### config.mk
export PLATFORM = ihp-sg13g2
export DESIGN_NAME = control_unit
export DESIGN_NICKNAME = d
export VERILOG_FILES = /design/src/rtl/control_unit.sv
export SDC_FILE = /design/constraint.sdc
export NUM_CORES = 1
export LEC_CHECK = 0
export BUFFER_PORTS_ARGS = -buffer_cell sg13g2_buf_1
export CAP_MARGIN = 30
export CORE_AREA = 22 22 85 88
export CTS_CLUSTER_DIAMETER = 120
export DETAILED_ROUTE_END_ITERATION = 8
export DIE_AREA = 0 0 107 110
export PLACE_DENSITY = 0.71
export SETUP_SLACK_MARGIN = 0.3
export SLEW_MARGIN = 20
export SYNTH_ARGS = -nofsm -noshare
export SYNTH_HDL_FRONTEND = slang
export SYNTH_SLANG_ARGS = --single-unit
### constraint.sdc
create_clock -name clk -period 1 [get_ports clk]
set_clock_uncertainty 0.05 [all_clocks]
set_input_delay 0.05 -clock clk [delete_from_list [all_inputs] [get_ports clk]]
set_output_delay 0.05 -clock clk [all_outputs]
set_load 0.05 [all_outputs]
### src/rtl/control_unit.sv
// control_unit: hardwired T-state sequencer (T0..T7 + HALT) driving the datapath strobes.
// Latency: one T-state per clock; wait states (T1 fetch, ld T6, st T7) stall until mem_done.
// Backpressure: mem_done is the only stall input; define CU_WAIT_TIMEOUT_EN to bound waits (TO_CYC).
module control_unit #(
  parameter int OPW    = 5,
  parameter int TO_CYC = 16
) (
  input  logic           clk,
  input  logic           rst,
  input  logic [OPW-1:0] opcode,
  input  logic           con,
  input  logic           mem_done,
  input  logic           start,
  output logic [2:0]     bus_src,
  output logic [1:0]     gr_sel,
  output logic [2:0]     alu_op,
  output logic           pc_in,
  output logic           ma_in,
  output logic           ir_in,
  output logic           a_in,
  output logic           c_in,
  output logic           r_in,
  output logic           con_in,
  output logic           md_rd,
  output logic           md_wr,
  output logic           md_bus,
  output logic           run,
  output logic           fault,
  output logic [2:0]     tstate
);

  typedef enum logic [3:0] {
    S_T0 = 4'd0, S_T1 = 4'd1, S_T2 = 4'd2, S_T3 = 4'd3,
    S_T4 = 4'd4, S_T5 = 4'd5, S_T6 = 4'd6, S_T7 = 4'd7,
    S_HALT = 4'd8
  } state_t;

  localparam logic [OPW-1:0] OP_NOP  = OPW'(0);
  localparam logic [OPW-1:0] OP_LD   = OPW'(1);
  localparam logic [OPW-1:0] OP_ST   = OPW'(3);
  localparam logic [OPW-1:0] OP_LA   = OPW'(5);
  localparam logic [OPW-1:0] OP_BR   = OPW'(8);
  localparam logic [OPW-1:0] OP_ADD  = OPW'(12);
  localparam logic [OPW-1:0] OP_ADDI = OPW'(13);
  localparam logic [OPW-1:0] OP_SUB  = OPW'(14);
  localparam logic [OPW-1:0] OP_AND  = OPW'(20);
  localparam logic [OPW-1:0] OP_OR   = OPW'(22);
  localparam logic [OPW-1:0] OP_NOT  = OPW'(24);
  localparam logic [OPW-1:0] OP_STOP = OPW'(31);

  state_t state;

  // Opcode classes; opcode is only meaningful from T3 onward.
  logic is_alu3, is_addi, is_la, is_not, is_ld, is_st, is_br, is_nop, is_stop, is_legal;
  logic [2:0] alu3_op;
  logic in_wait;
  logic to_hit;

  assign is_alu3  = (opcode == OP_ADD) || (opcode == OP_SUB) || (opcode == OP_AND) || (opcode == OP_OR);
  assign is_addi  = (opcode == OP_ADDI);
  assign is_la    = (opcode == OP_LA);
  assign is_not   = (opcode == OP_NOT);
  assign is_ld    = (opcode == OP_LD);
  assign is_st    = (opcode == OP_ST);
  assign is_br    = (opcode == OP_BR);
  assign is_nop   = (opcode == OP_NOP);
  assign is_stop  = (opcode == OP_STOP);
  assign is_legal = is_alu3 | is_addi | is_la | is_not | is_ld | is_st | is_br | is_nop | is_stop;

  assign alu3_op = (opcode == OP_ADD) ? 3'd1 :
                   (opcode == OP_SUB) ? 3'd2 :
                   (opcode == OP_AND) ? 3'd3 : 3'd4;

  assign in_wait = (state == S_T1) || ((state == S_T6) && is_ld) || ((state == S_T7) && is_st);

`ifdef CU_WAIT_TIMEOUT_EN
  localparam int TCW = $clog2(TO_CYC + 1);
  logic [TCW-1:0] wait_cnt;

  // The TO_CYC-th stalled cycle in a wait state aborts to HALT.
  assign to_hit = in_wait && !mem_done && (wait_cnt == TCW'(TO_CYC - 1));

  // Count stalled cycles; cleared whenever a wait state is left or not occupied.
  always_ff @(posedge clk or negedge rst) begin
    if (!rst) begin
      wait_cnt <= '0;
    end else if (!in_wait || mem_done || to_hit) begin
      wait_cnt <= '0;
    end else begin
      wait_cnt <= wait_cnt + TCW'(1);
    end
  end
`else
  assign to_hit = 1'b0;
`endif

  // State sequencing plus the sticky fault flag.
  always_ff @(posedge clk or negedge rst) begin
    if (!rst) begin
      state <= S_T0;
      fault <= 1'b0;
    end else if (to_hit) begin
      state <= S_HALT;
      fault <= 1'b1;
    end else begin
      case (state)
        S_T0: state <= S_T1;
        S_T1: if (mem_done) state <= S_T2;
        S_T2: state <= S_T3;
        S_T3: begin
          if (!is_legal) begin
            state <= S_HALT;
            fault <= 1'b1;
          end else if (is_stop) begin
            state <= S_HALT;
          end else if (is_nop) begin
            state <= S_T0;
          end else begin
            state <= S_T4;
          end
        end
        S_T4: state <= (is_not || is_br) ? S_T0 : S_T5;
        S_T5: state <= (is_ld || is_st) ? S_T6 : S_T0;
        S_T6: if (is_st || mem_done) state <= S_T7;
        S_T7: if (!is_st || mem_done) state <= S_T0;
        S_HALT: if (start) state <= S_T0;
        default: state <= S_T0;
      endcase
    end
  end

  // Moore decode of strobes; everything is forced low while reset is held.
  always_comb begin
    bus_src = 3'd0;
    gr_sel  = 2'd0;
    alu_op  = 3'd0;
    pc_in   = 1'b0;
    ma_in   = 1'b0;
    ir_in   = 1'b0;
    a_in    = 1'b0;
    c_in    = 1'b0;
    r_in    = 1'b0;
    con_in  = 1'b0;
    md_rd   = 1'b0;
    md_wr   = 1'b0;
    md_bus  = 1'b0;
    if (rst) begin
      case (state)
        S_T0: begin bus_src = 3'd1; ma_in = 1'b1; alu_op = 3'd6; c_in = 1'b1; md_rd = 1'b1; end
        S_T1: begin bus_src = 3'd2; pc_in = 1'b1; end
        S_T2: begin bus_src = 3'd3; ir_in = 1'b1; end
        S_T3: begin
          if (is_alu3 || is_addi) begin
            gr_sel = 2'd2; bus_src = 3'd4; a_in = 1'b1;
          end else if (is_la || is_ld || is_st) begin
            gr_sel = 2'd2; bus_src = 3'd5; a_in = 1'b1;
          end else if (is_not) begin
            gr_sel = 2'd3; bus_src = 3'd4; alu_op = 3'd5; c_in = 1'b1;
          end else if (is_br) begin
            gr_sel = 2'd3; bus_src = 3'd4; con_in = 1'b1;
          end
        end
        S_T4: begin
          if (is_alu3) begin
            gr_sel = 2'd3; bus_src = 3'd4; alu_op = alu3_op; c_in = 1'b1;
          end else if (is_addi || is_la || is_ld || is_st) begin
            bus_src = 3'd7; alu_op = 3'd1; c_in = 1'b1;
          end else if (is_not) begin
            bus_src = 3'd2; gr_sel = 2'd1; r_in = 1'b1;
          end else if (is_br) begin
            gr_sel = 2'd2; bus_src = 3'd4; pc_in = con;
          end
        end
        S_T5: begin
          if (is_alu3 || is_addi || is_la) begin
            bus_src = 3'd2; gr_sel = 2'd1; r_in = 1'b1;
          end else if (is_ld) begin
            bus_src = 3'd2; ma_in = 1'b1; md_rd = 1'b1;
          end else if (is_st) begin
            bus_src = 3'd2; ma_in = 1'b1;
          end
        end
        S_T6: if (is_st) begin gr_sel = 2'd1; bus_src = 3'd4; md_bus = 1'b1; md_wr = 1'b1; end
        S_T7: if (is_ld) begin bus_src = 3'd3; gr_sel = 2'd1; r_in = 1'b1; end
        default: ;
      endcase
    end
  end

  // Status: running unless halted; HALT reports T-index 0.
  always_comb begin
    run    = (state != S_HALT);
    tstate = (state == S_HALT) ? 3'd0 : state[2:0];
  end

endmodule

### ihp-sg13g2_excerpts/config.mk
# Some lines of ihp-sg13g2/config.mk
# A value set with ?= is a default, which the design's own settings replace.
export DONT_USE_CELLS += \
sg13g2_lgcp_1 \
sg13g2_sighold \
sg13g2_slgcp_1 \
sg13g2_dfrbp_2
export IO_PLACER_V ?= Metal2
export IO_PLACER_H ?= Metal3
export CORE_MARGIN ?= 17.5
export PLACE_DENSITY ?= 0.65
export MIN_ROUTING_LAYER    ?= Metal2
export MAX_ROUTING_LAYER    ?= Metal5
### ihp-sg13g2_excerpts/tech.lef
# Some lines of ihp-sg13g2/lef/sg13g2_tech.lef
LAYER Metal1
  TYPE ROUTING ;
  DIRECTION HORIZONTAL ;
  PITCH 0.42 ;
  WIDTH 0.16 ;
END Metal1
LAYER Metal2
  TYPE ROUTING ;
  DIRECTION VERTICAL ;
  PITCH 0.48 ;
  WIDTH 0.20 ;
END Metal2
LAYER Metal3
  TYPE ROUTING ;
  DIRECTION HORIZONTAL ;
  PITCH 0.42 ;
  WIDTH 0.20 ;
END Metal3
LAYER Metal4
  TYPE ROUTING ;
  DIRECTION VERTICAL ;
  PITCH 0.48 ;
  WIDTH 0.20 ;
END Metal4
LAYER Metal5
  TYPE ROUTING ;
  DIRECTION HORIZONTAL ;
  PITCH 0.42 ;
  WIDTH 0.20 ;
END Metal5
# Some lines of ihp-sg13g2/lef/sg13g2_stdcell.lef
SITE CoreSite
  CLASS CORE ;
  SIZE 0.48 BY 3.78 ;
END CoreSite
### ihp-sg13g2_excerpts/setRC.tcl
# Some lines of ihp-sg13g2/setRC.tcl
# Resistance in kohm and capacitance in pF, per um of wire. Final timing uses extracted values instead.
set_layer_rc -layer Metal2 -resistance 2.53519E-03 -capacitance 1.69121E-04
set_layer_rc -layer Metal3 -resistance 1.54329E-03 -capacitance 1.82832E-04
set_layer_rc -layer Metal4 -resistance 6.31424E-04 -capacitance 1.66454E-04
set_layer_rc -layer Metal5 -resistance 6.84051E-04 -capacitance 8.57431E-05
set_wire_rc -signal -resistance 2.07259E-03 -capacitance 1.73072E-04
set_wire_rc -clock -resistance 2.48603E-03 -capacitance 1.44812E-04
### ihp-sg13g2_excerpts/cells.lib
/* An excerpt, not the whole library; the values are those that the flow read. It holds, for a
   selection of cell families, the type with the most instances after synthesis. Some cells of the
   worst setup path after layout are included. Some of that path's arcs have their delay table, with
   only the index points near the path's slews and loads. Everything else is left out. */
/* ihp-sg13g2/lib/sg13g2_stdcell_typ_1p20V_25C.lib */
library (sg13g2_stdcell_typ_1p20V_25C) {
  delay_model : table_lookup;
  capacitive_load_unit (1,pf);
  leakage_power_unit : "1pW";
  time_unit : "1ns";
  voltage_unit : "1V";
  nom_temperature : 25;
  nom_voltage : 1.2;
  operating_conditions (sg13g2_stdcell_typ_1p20V_25C) {
    process : 1;
    temperature : 25;
    voltage : 1.2;
  }
  lu_table_template (TIMING_DELAY_7x7ds1) {
    variable_1 : input_net_transition;
    variable_2 : total_output_net_capacitance;
  }
  cell (sg13g2_a21oi_1) {
    area : 9.072;
    cell_leakage_power : 114.477;
    pin (Y) {
      direction : "output";
      function : "!((A1*A2)+B1)";
      max_capacitance : 0.3;
    }
    pin (A1) {
      direction : "input";
      capacitance : 0.00301392;
    }
    pin (A2) {
      direction : "input";
      capacitance : 0.00304949;
    }
    pin (B1) {
      direction : "input";
      capacitance : 0.00287829;
    }
  }
  cell (sg13g2_and2_2) {
    area : 10.8864;
    pin (X) {
      direction : "output";
      function : "(A*B)";
      max_capacitance : 0.6;
      timing () {
        related_pin : "B";
        timing_sense : positive_unate;
        timing_type : combinational;
        cell_rise (TIMING_DELAY_7x7ds1) {
          index_1 ("0.0186, 0.0966, 0.174");
          index_2 ("0.001, 0.0468, 0.078");
          values ( \
            "0.0863817, 0.164218, 0.208246", \
            "0.119986, 0.198528, 0.24261", \
            "0.144608, 0.224905, 0.269037" \
          );
        }
      }
    }
    pin (A) {
      direction : "input";
      capacitance : 0.00253864;
    }
    pin (B) {
      direction : "input";
      capacitance : 0.00255322;
    }
  }
  cell (sg13g2_buf_8) {
    area : 23.5872;
    pin (X) {
      direction : "output";
      function : "A";
      max_capacitance : 2.4;
      timing () {
        related_pin : "A";
        timing_sense : positive_unate;
        timing_type : combinational;
        cell_rise (TIMING_DELAY_7x7ds1) {
          index_1 ("0.0966, 0.174");
          index_2 ("0.001, 0.1872");
          values ( \
            "0.0936785, 0.167695", \
            "0.118276, 0.194256" \
          );
        }
      }
    }
    pin (A) {
      direction : "input";
      capacitance : 0.00856578;
    }
  }
  cell (sg13g2_dfrbpq_2) {
    area : 50.8032;
    pin (Q) {
      direction : "output";
      function : "IQ";
      max_capacitance : 0.6;
      timing () {
        related_pin : "CLK";
        timing_sense : non_unate;
        timing_type : rising_edge;
        cell_fall (TIMING_DELAY_7x7ds1) {
          index_1 ("0.0186, 0.0966");
          index_2 ("0.001, 0.0468, 0.078");
          values ( \
            "0.166796, 0.229169, 0.264228", \
            "0.204373, 0.266674, 0.301771" \
          );
        }
      }
    }
    pin (CLK) {
      direction : "input";
      capacitance : 0.00277906;
    }
    pin (D) {
      direction : "input";
      capacitance : 0.00142328;
    }
    pin (RESET_B) {
      direction : "input";
      capacitance : 0.00513072;
    }
    ff (IQ,IQN) {
      clear : "RESET_B'";
      clocked_on : "CLK";
      next_state : "D";
    }
  }
  cell (sg13g2_nor2_1) {
    area : 7.2576;
    cell_leakage_power : 82.9235;
    pin (Y) {
      direction : "output";
      function : "!(A+B)";
      max_capacitance : 0.3;
    }
    pin (A) {
      direction : "input";
      capacitance : 0.00304068;
    }
    pin (B) {
      direction : "input";
      capacitance : 0.00291906;
    }
  }
  cell (sg13g2_nor2_2) {
    area : 10.8864;
    pin (Y) {
      direction : "output";
      function : "!(A+B)";
      max_capacitance : 0.3;
      timing () {
        related_pin : "B";
        timing_sense : negative_unate;
        timing_type : combinational;
        cell_rise (TIMING_DELAY_7x7ds1) {
          index_1 ("0.0966, 0.174, 0.3294");
          index_2 ("0.001, 0.0234");
          values ( \
            "0.0515849, 0.133242", \
            "0.062146, 0.161613", \
            "0.0767924, 0.204997" \
          );
        }
      }
    }
    pin (A) {
      direction : "input";
      capacitance : 0.00580332;
    }
    pin (B) {
      direction : "input";
      capacitance : 0.00560432;
    }
  }
  cell (sg13g2_o21ai_1) {
    area : 9.072;
    cell_leakage_power : 126.64;
    pin (Y) {
      direction : "output";
      function : "!((A1+A2)*B1)";
      max_capacitance : 0.3;
    }
    pin (A1) {
      direction : "input";
      capacitance : 0.00337155;
    }
    pin (A2) {
      direction : "input";
      capacitance : 0.0033406;
    }
    pin (B1) {
      direction : "input";
      capacitance : 0.00320963;
    }
  }
}
**Word level (Yosys, flattened, before mapping)**

Cells that the tools add are included.

- Memories: 0
- RAM bits: 0
- Register bits after elaboration: 5
- Bits in latches: 0
- Input port bits: 10
- Memory bits (read-only): 0
- Output and inout port bits: 23
- Word-level logic and storage cells: 143

- Bitwise operators: 9
- Shift-type cells: 0
- Add/sub/neg operators: 0
- Multiplexer cells: 89
- Order comparisons: 0
- Multipliers: 0
- Eq/ne operators: 24
- Reduce and logical (&&, ||, !) cells: 19
- Divide/modulo/power cells: 0

Operator list:

| cell | number |
|---|---|
| $mux W3 | 21 |
| $mux W1 | 40 |
| $pmux W4 S9 | 1 |
| $mux W2 | 13 |
| $mux W4 | 6 |
| $pmux W3 S8 | 1 |
| $eq A5 B4 Y1 const B | 4 |
| $eq A5 B5 Y1 const B | 4 |
| $eq A4 B3 Y1 const B | 4 |
| $logic_or A1 B1 Y1 | 14 |
| $pmux W2 S5 | 1 |
| $pmux W3 S3 | 1 |
| $eq A4 B2 Y1 const B | 2 |
| $or A1 B1 Y1 | 8 |
| $pmux W1 S2 | 3 |
| $pmux W1 S3 | 2 |
| $eq A5 B1 Y1 const B | 1 |
| $eq A5 B2 Y1 const B | 1 |
| $eq A5 B3 Y1 const B | 1 |
| $logic_not A5 Y1 | 1 |
| $eq A4 B1 Y1 const B | 1 |
| $eq A4 B4 Y1 const B | 1 |
| $logic_not A4 Y1 | 1 |
| $ne A2 B1 Y1 const B | 2 |
| 6 further kinds | 7 |

**Longest topological paths before layout**

- Depth after elaboration: 14
- Mapped depth: 6
- Gate-level depth less buffers: 5

**Worst setup path before layout**

No wires, ideal clock.

- Kind: reg-to-output
- Start: reg state[3]
- End: out alu_op[0]
- Stages on the path, launching flop included: 6
- Setup slack: -0.212 ns
- Data required time: 0.900 ns
- Path buffers: 0
- Arrival time: 1.112 ns
- Path through: dfrbpq_1 > nand2b_2 > nor4_1 > and2_1 > a221oi_1 > nor2_1

- Cells in the longest elaborated chain, start to end: 3
- Elaborated cells between the ends (all ways): 5
- Classes of those cells: 2 x eq/ne; 2 x mux; 1 x reduce/logical

RTL lines:

| what | line | RTL |
|---|---|---|
| start, declared | 51 | `state_t state;` |
| start signal, assigned | 122 | `S_T4: state <= (is_not \|\| is_br) ? S_T0 : S_T5;` |
| start signal, assigned | 123 | `S_T5: state <= (is_ld \|\| is_st) ? S_T6 : S_T0;` |
| $eq A4 B3 Y1 (tied with other cells) | 148 | `case (state)` |
| $pmux W3 S3 (*) | 148 |  |
| $mux W3 (*) | 147 | `if (rst) begin` |
| end, declared | 16 | `output logic [2:0] alu_op,` |

Every way passes the cells marked *; elsewhere a longest branch is shown, timed or not.

**Final worst setup path**

- Start: reg state[1]
- End: out alu_op[0]

The elaborated chain is that of the path after synthesis.

**Cells and area after synthesis, for the excerpt's cell types**

Instances and area:

| cell type | number | area (um2) |
|---|---|---|
| nor2_1 | 19 | 137.9 |
| a21oi_1 | 17 | 154.2 |
| o21ai_1 | 17 | 154.2 |
| buf_8 | 1 | 23.6 |
| nor2_2 | 1 | 10.9 |
| types not in the excerpt (24) | 107 | 1231.8 |
| total | 162 | 1712.6 |

**Cell delays on the worst setup path of the routed design**

Extracted parasitics: loads include the wires, and delays are computed at the effective capacitance, not at the whole load.

- Kind: reg-to-output
- Launch clock arrival: 0.1532 ns

Arc by arc:

| cell type | timing arc | transitions | input wire delay (ns) | slew at the input (ns) | fanout | output load (pF) | arc delay (ns) | output arrival (ns) |
|---|---|---|---|---|---|---|---|---|
| dfrbpq_2 | CLK->Q | rise->fall | 0.0000 | 0.0467 | 5 | 0.0415 | 0.2350 | 0.3882 |
| or2_1 | B->X | fall->fall | 0.0008 | 0.0763 | 2 | 0.0131 | 0.1451 | 0.5341 |
| nor4_2 | D->Y | fall->rise | 0.0001 | 0.0572 | 2 | 0.0127 | 0.1454 | 0.6796 |
| and2_2 | B->X | rise->rise | 0.0002 | 0.1653 | 3 | 0.0182 | 0.1718 | 0.8516 |
| a221oi_1 | A2->Y | rise->fall | 0.0002 | 0.0557 | 1 | 0.0150 | 0.1344 | 0.9862 |
| nor2_2 | B->Y | fall->rise | 0.0003 | 0.1306 | 1 | 0.0160 | 0.1158 | 1.1024 |
| buf_8 | A->X | rise->rise | 0.0003 | 0.0978 | 1 | 0.0536 | 0.1146 | 1.2173 |

- Arrival time: 1.2181 ns
- Data required time: 0.9000 ns
- Setup slack: -0.3181 ns

==> flow_summary.ini <==
[placed_design]
dp_cells = 231
io_buffers = 32
hpwl_um = 4890
post-place-ws_ps = -96.3
placed_area_um2 = 2690
gp_congestion = 0.507

[sta]
max_freq_mhz = 759
slew_violations = 0
hold_viol = 1
rsz0062_at_grt = true
drv_fanout = 0
period_share = 1.32
layout_setup_ws_ps = -318
tightest_slew_ps = 249
whs_ps = -9.50
period_needed_ps = 1320
slew_headroom = 0.901
setup_viol = 23

[routing]
firstDrtPassIters = 5
metal3_wirelength_um = 3130
post_drt_wl_per_cell_um = 30.5
routed-wl-metal4_um = 1420
post_drt_via_cell_ratio = 6.66
drt_iter0_drc = 285
via_count = 1811
antenna_left = 0
wirelength_um = 8290
drc = 0
metal2Wirelength_um = 3710

[worst_setup_path]
cp.required_ps = 900
path_max_fanout = 5
worstPathArrival_ps = 1220
critPathLaunchType = register
r2r_setup_slack_ps = -250
criticalPathCategory = register to primary output
end_kind = primary output

[clocking]
clk_latency_ps = 150
cts_buffers = 3
cts_tree = built
cts.sinks = 5
cts_htree_levels = 1
hold_buffers = 0
cts_root_buffer = buf_2
clockBufferDepth = 2
cts.clk_slew.worst_paths_ps = 50

[layout]
final_cell_mix = 67 x buf_1, 30 x buf_8, 22 x buf_2
final_cells = 272
fillers = 150
num_antenna_cells = 0
layout-drive-gt1-share = 0.434
final_common_cell = buf_1
area_growth_pct = 97.6
fin_util = 0.837
fin_nets = 283
final_cell_area_um2 = 3380

[grt]
grt_overflow_total = 0
grt_pass1_wl_um = 11200
grt_max_degree = 9
grt_pass1_vias = 1608
antenna_found_initial = 0
grt_usage = 0.0880

[floorplan]
io_pins = 33
start_util = 0.424
taps = 0
die_h_um = 110
core-area_um2 = 4040
die_width_um = 107
num_rows = 17
die_area_um2 = 11800

[power_and_ir_drop]
ir_worst_vdd_v = 0.0103
powerDensity_nw_per_um2 = 974
leakagePower_nw = 82.5

[yosys]
synth_ff_type = dfrbpq_1
synthesis.area_um2 = 1710
yosysSeqAreaShare = 0.143
ys_types = 29
synth_fp_nets = 172
ys_warn_count = 1
postSynthCellCount = 162
ys_seq_elements = 5
syn_avg_cell_area_um2 = 10.6

[worst_hold_path]
hold_class = primary input to register

[flow_run]
max-cap-violations = 0

[run_status]
outcome = complete, but fails checks
violations = negative hold slack, negative setup slack
## state kept, by name, indices dropped and copies added, names as in the netlist
| name | flops |
|---|---|
| state | 4 |
| fault | 1 |
## final timing paths
| check | startpoint | endpoint | cells past startpoint |
|---|---|---|---|
| min | start | state[3] | 2 |
| min in group asynchronous | rst | state[0] | 1 |
| max reg2reg | state[2] | fault | 10 |
| max | state[1] | alu_op[0] | 6 |
| max in group asynchronous | rst | fault | 2 |
| min reg2reg | fault | fault | 2 |
## area by class of cell
class | instances | area (um2) | share of cell area
flip-flops and latches | 5 | 252 | 0.0745
clock buffers | 3 | 27.2 | 0.00804
inverters | 11 | 90.7 | 0.0268
multi-input cells | 133 | 1540 | 0.454
clock inverters | 1 | 5.44 | 0.00161
repair buffers | 119 | 1470 | 0.435
## stage by stage
stage                     total power, mW  setup TNS, ps  hold slack (ps)
after global placement               2.16           -193              141
after CTS                            2.84          -2680             1.70
final                                3.30          -4680            -9.50
after floorplan                      1.56          -40.4             73.8
after global routing                 3.42          -5760             2.44
after detailed placement             2.22          -1030              154
## what timing repair did
action	4_1_cts	5_1_grt
endpoints found under the setup margin	27	26
setup buffers	22	15
pin swaps	24	18
gates resized for setup	49	20
## power breakdown
part	switching, mW	internal (mW)
clock network	0.0653	0.0622
registers	0.0735	0.371
logic	1.39	1.33
total	1.53	1.77
## worst max-delay path, stage by stage, from the launching register on
cell and delay (ps):
dfrbpq_2 240, or2_1 150, nor4_2 150, and2_2 170, a221oi_1 130, nor2_2 120, buf_8 110
## metal layers
| layer | vias to the layer above | global-route usage | share of wire |
|---|---|---|---|
| Metal1 | 793 | - | - |
| Metal5 | - | 0 | 0.0035 |
| Metal2 | 820 | 0.236 | 0.45 |
| Metal3 | 194 | 0.111 | 0.38 |
| Metal4 | 4 | 0.0208 | 0.17 |
## logic make-up (layout without fill, tap and decap cells)
| group | after synthesis | after routing | synth area share |
|---|---|---|---|
| compound gates | 47 | 47 | 0.275 |
| mux | 2 | 2 | 0.0212 |
| flops | 5 | 5 | 0.143 |
| xor+xnor | 2 | 2 | 0.0170 |
| simple gates | 82 | 82 | 0.439 |
| buf+inv | 24 | 134 | 0.105 |
## cells in the mapped netlist (2+ instances only)
cell type  number  area share
a21o_1          4       0.030
dfrbpq_1        5        0.14
nor3_1         10       0.053
nand4_1         4       0.025
and2_1          3       0.016
o21ai_1        17       0.090
and3_1          3       0.022
or2_1           3       0.016
a21oi_1        17       0.090
nand2_1        10       0.042
buf_2           5       0.026
nor4_1          4       0.025
nor2_1         19       0.081
nand2b_1        5       0.026
a221oi_1        4       0.034
a22oi_1         5       0.032
mux2_1          2       0.021
buf_1           7       0.030
nand3_1         8       0.042
inv_1          11       0.035
nor2b_1         7       0.037
nand2b_2        2       0.017
Note: power is estimated with default switching activity, not from simulation.
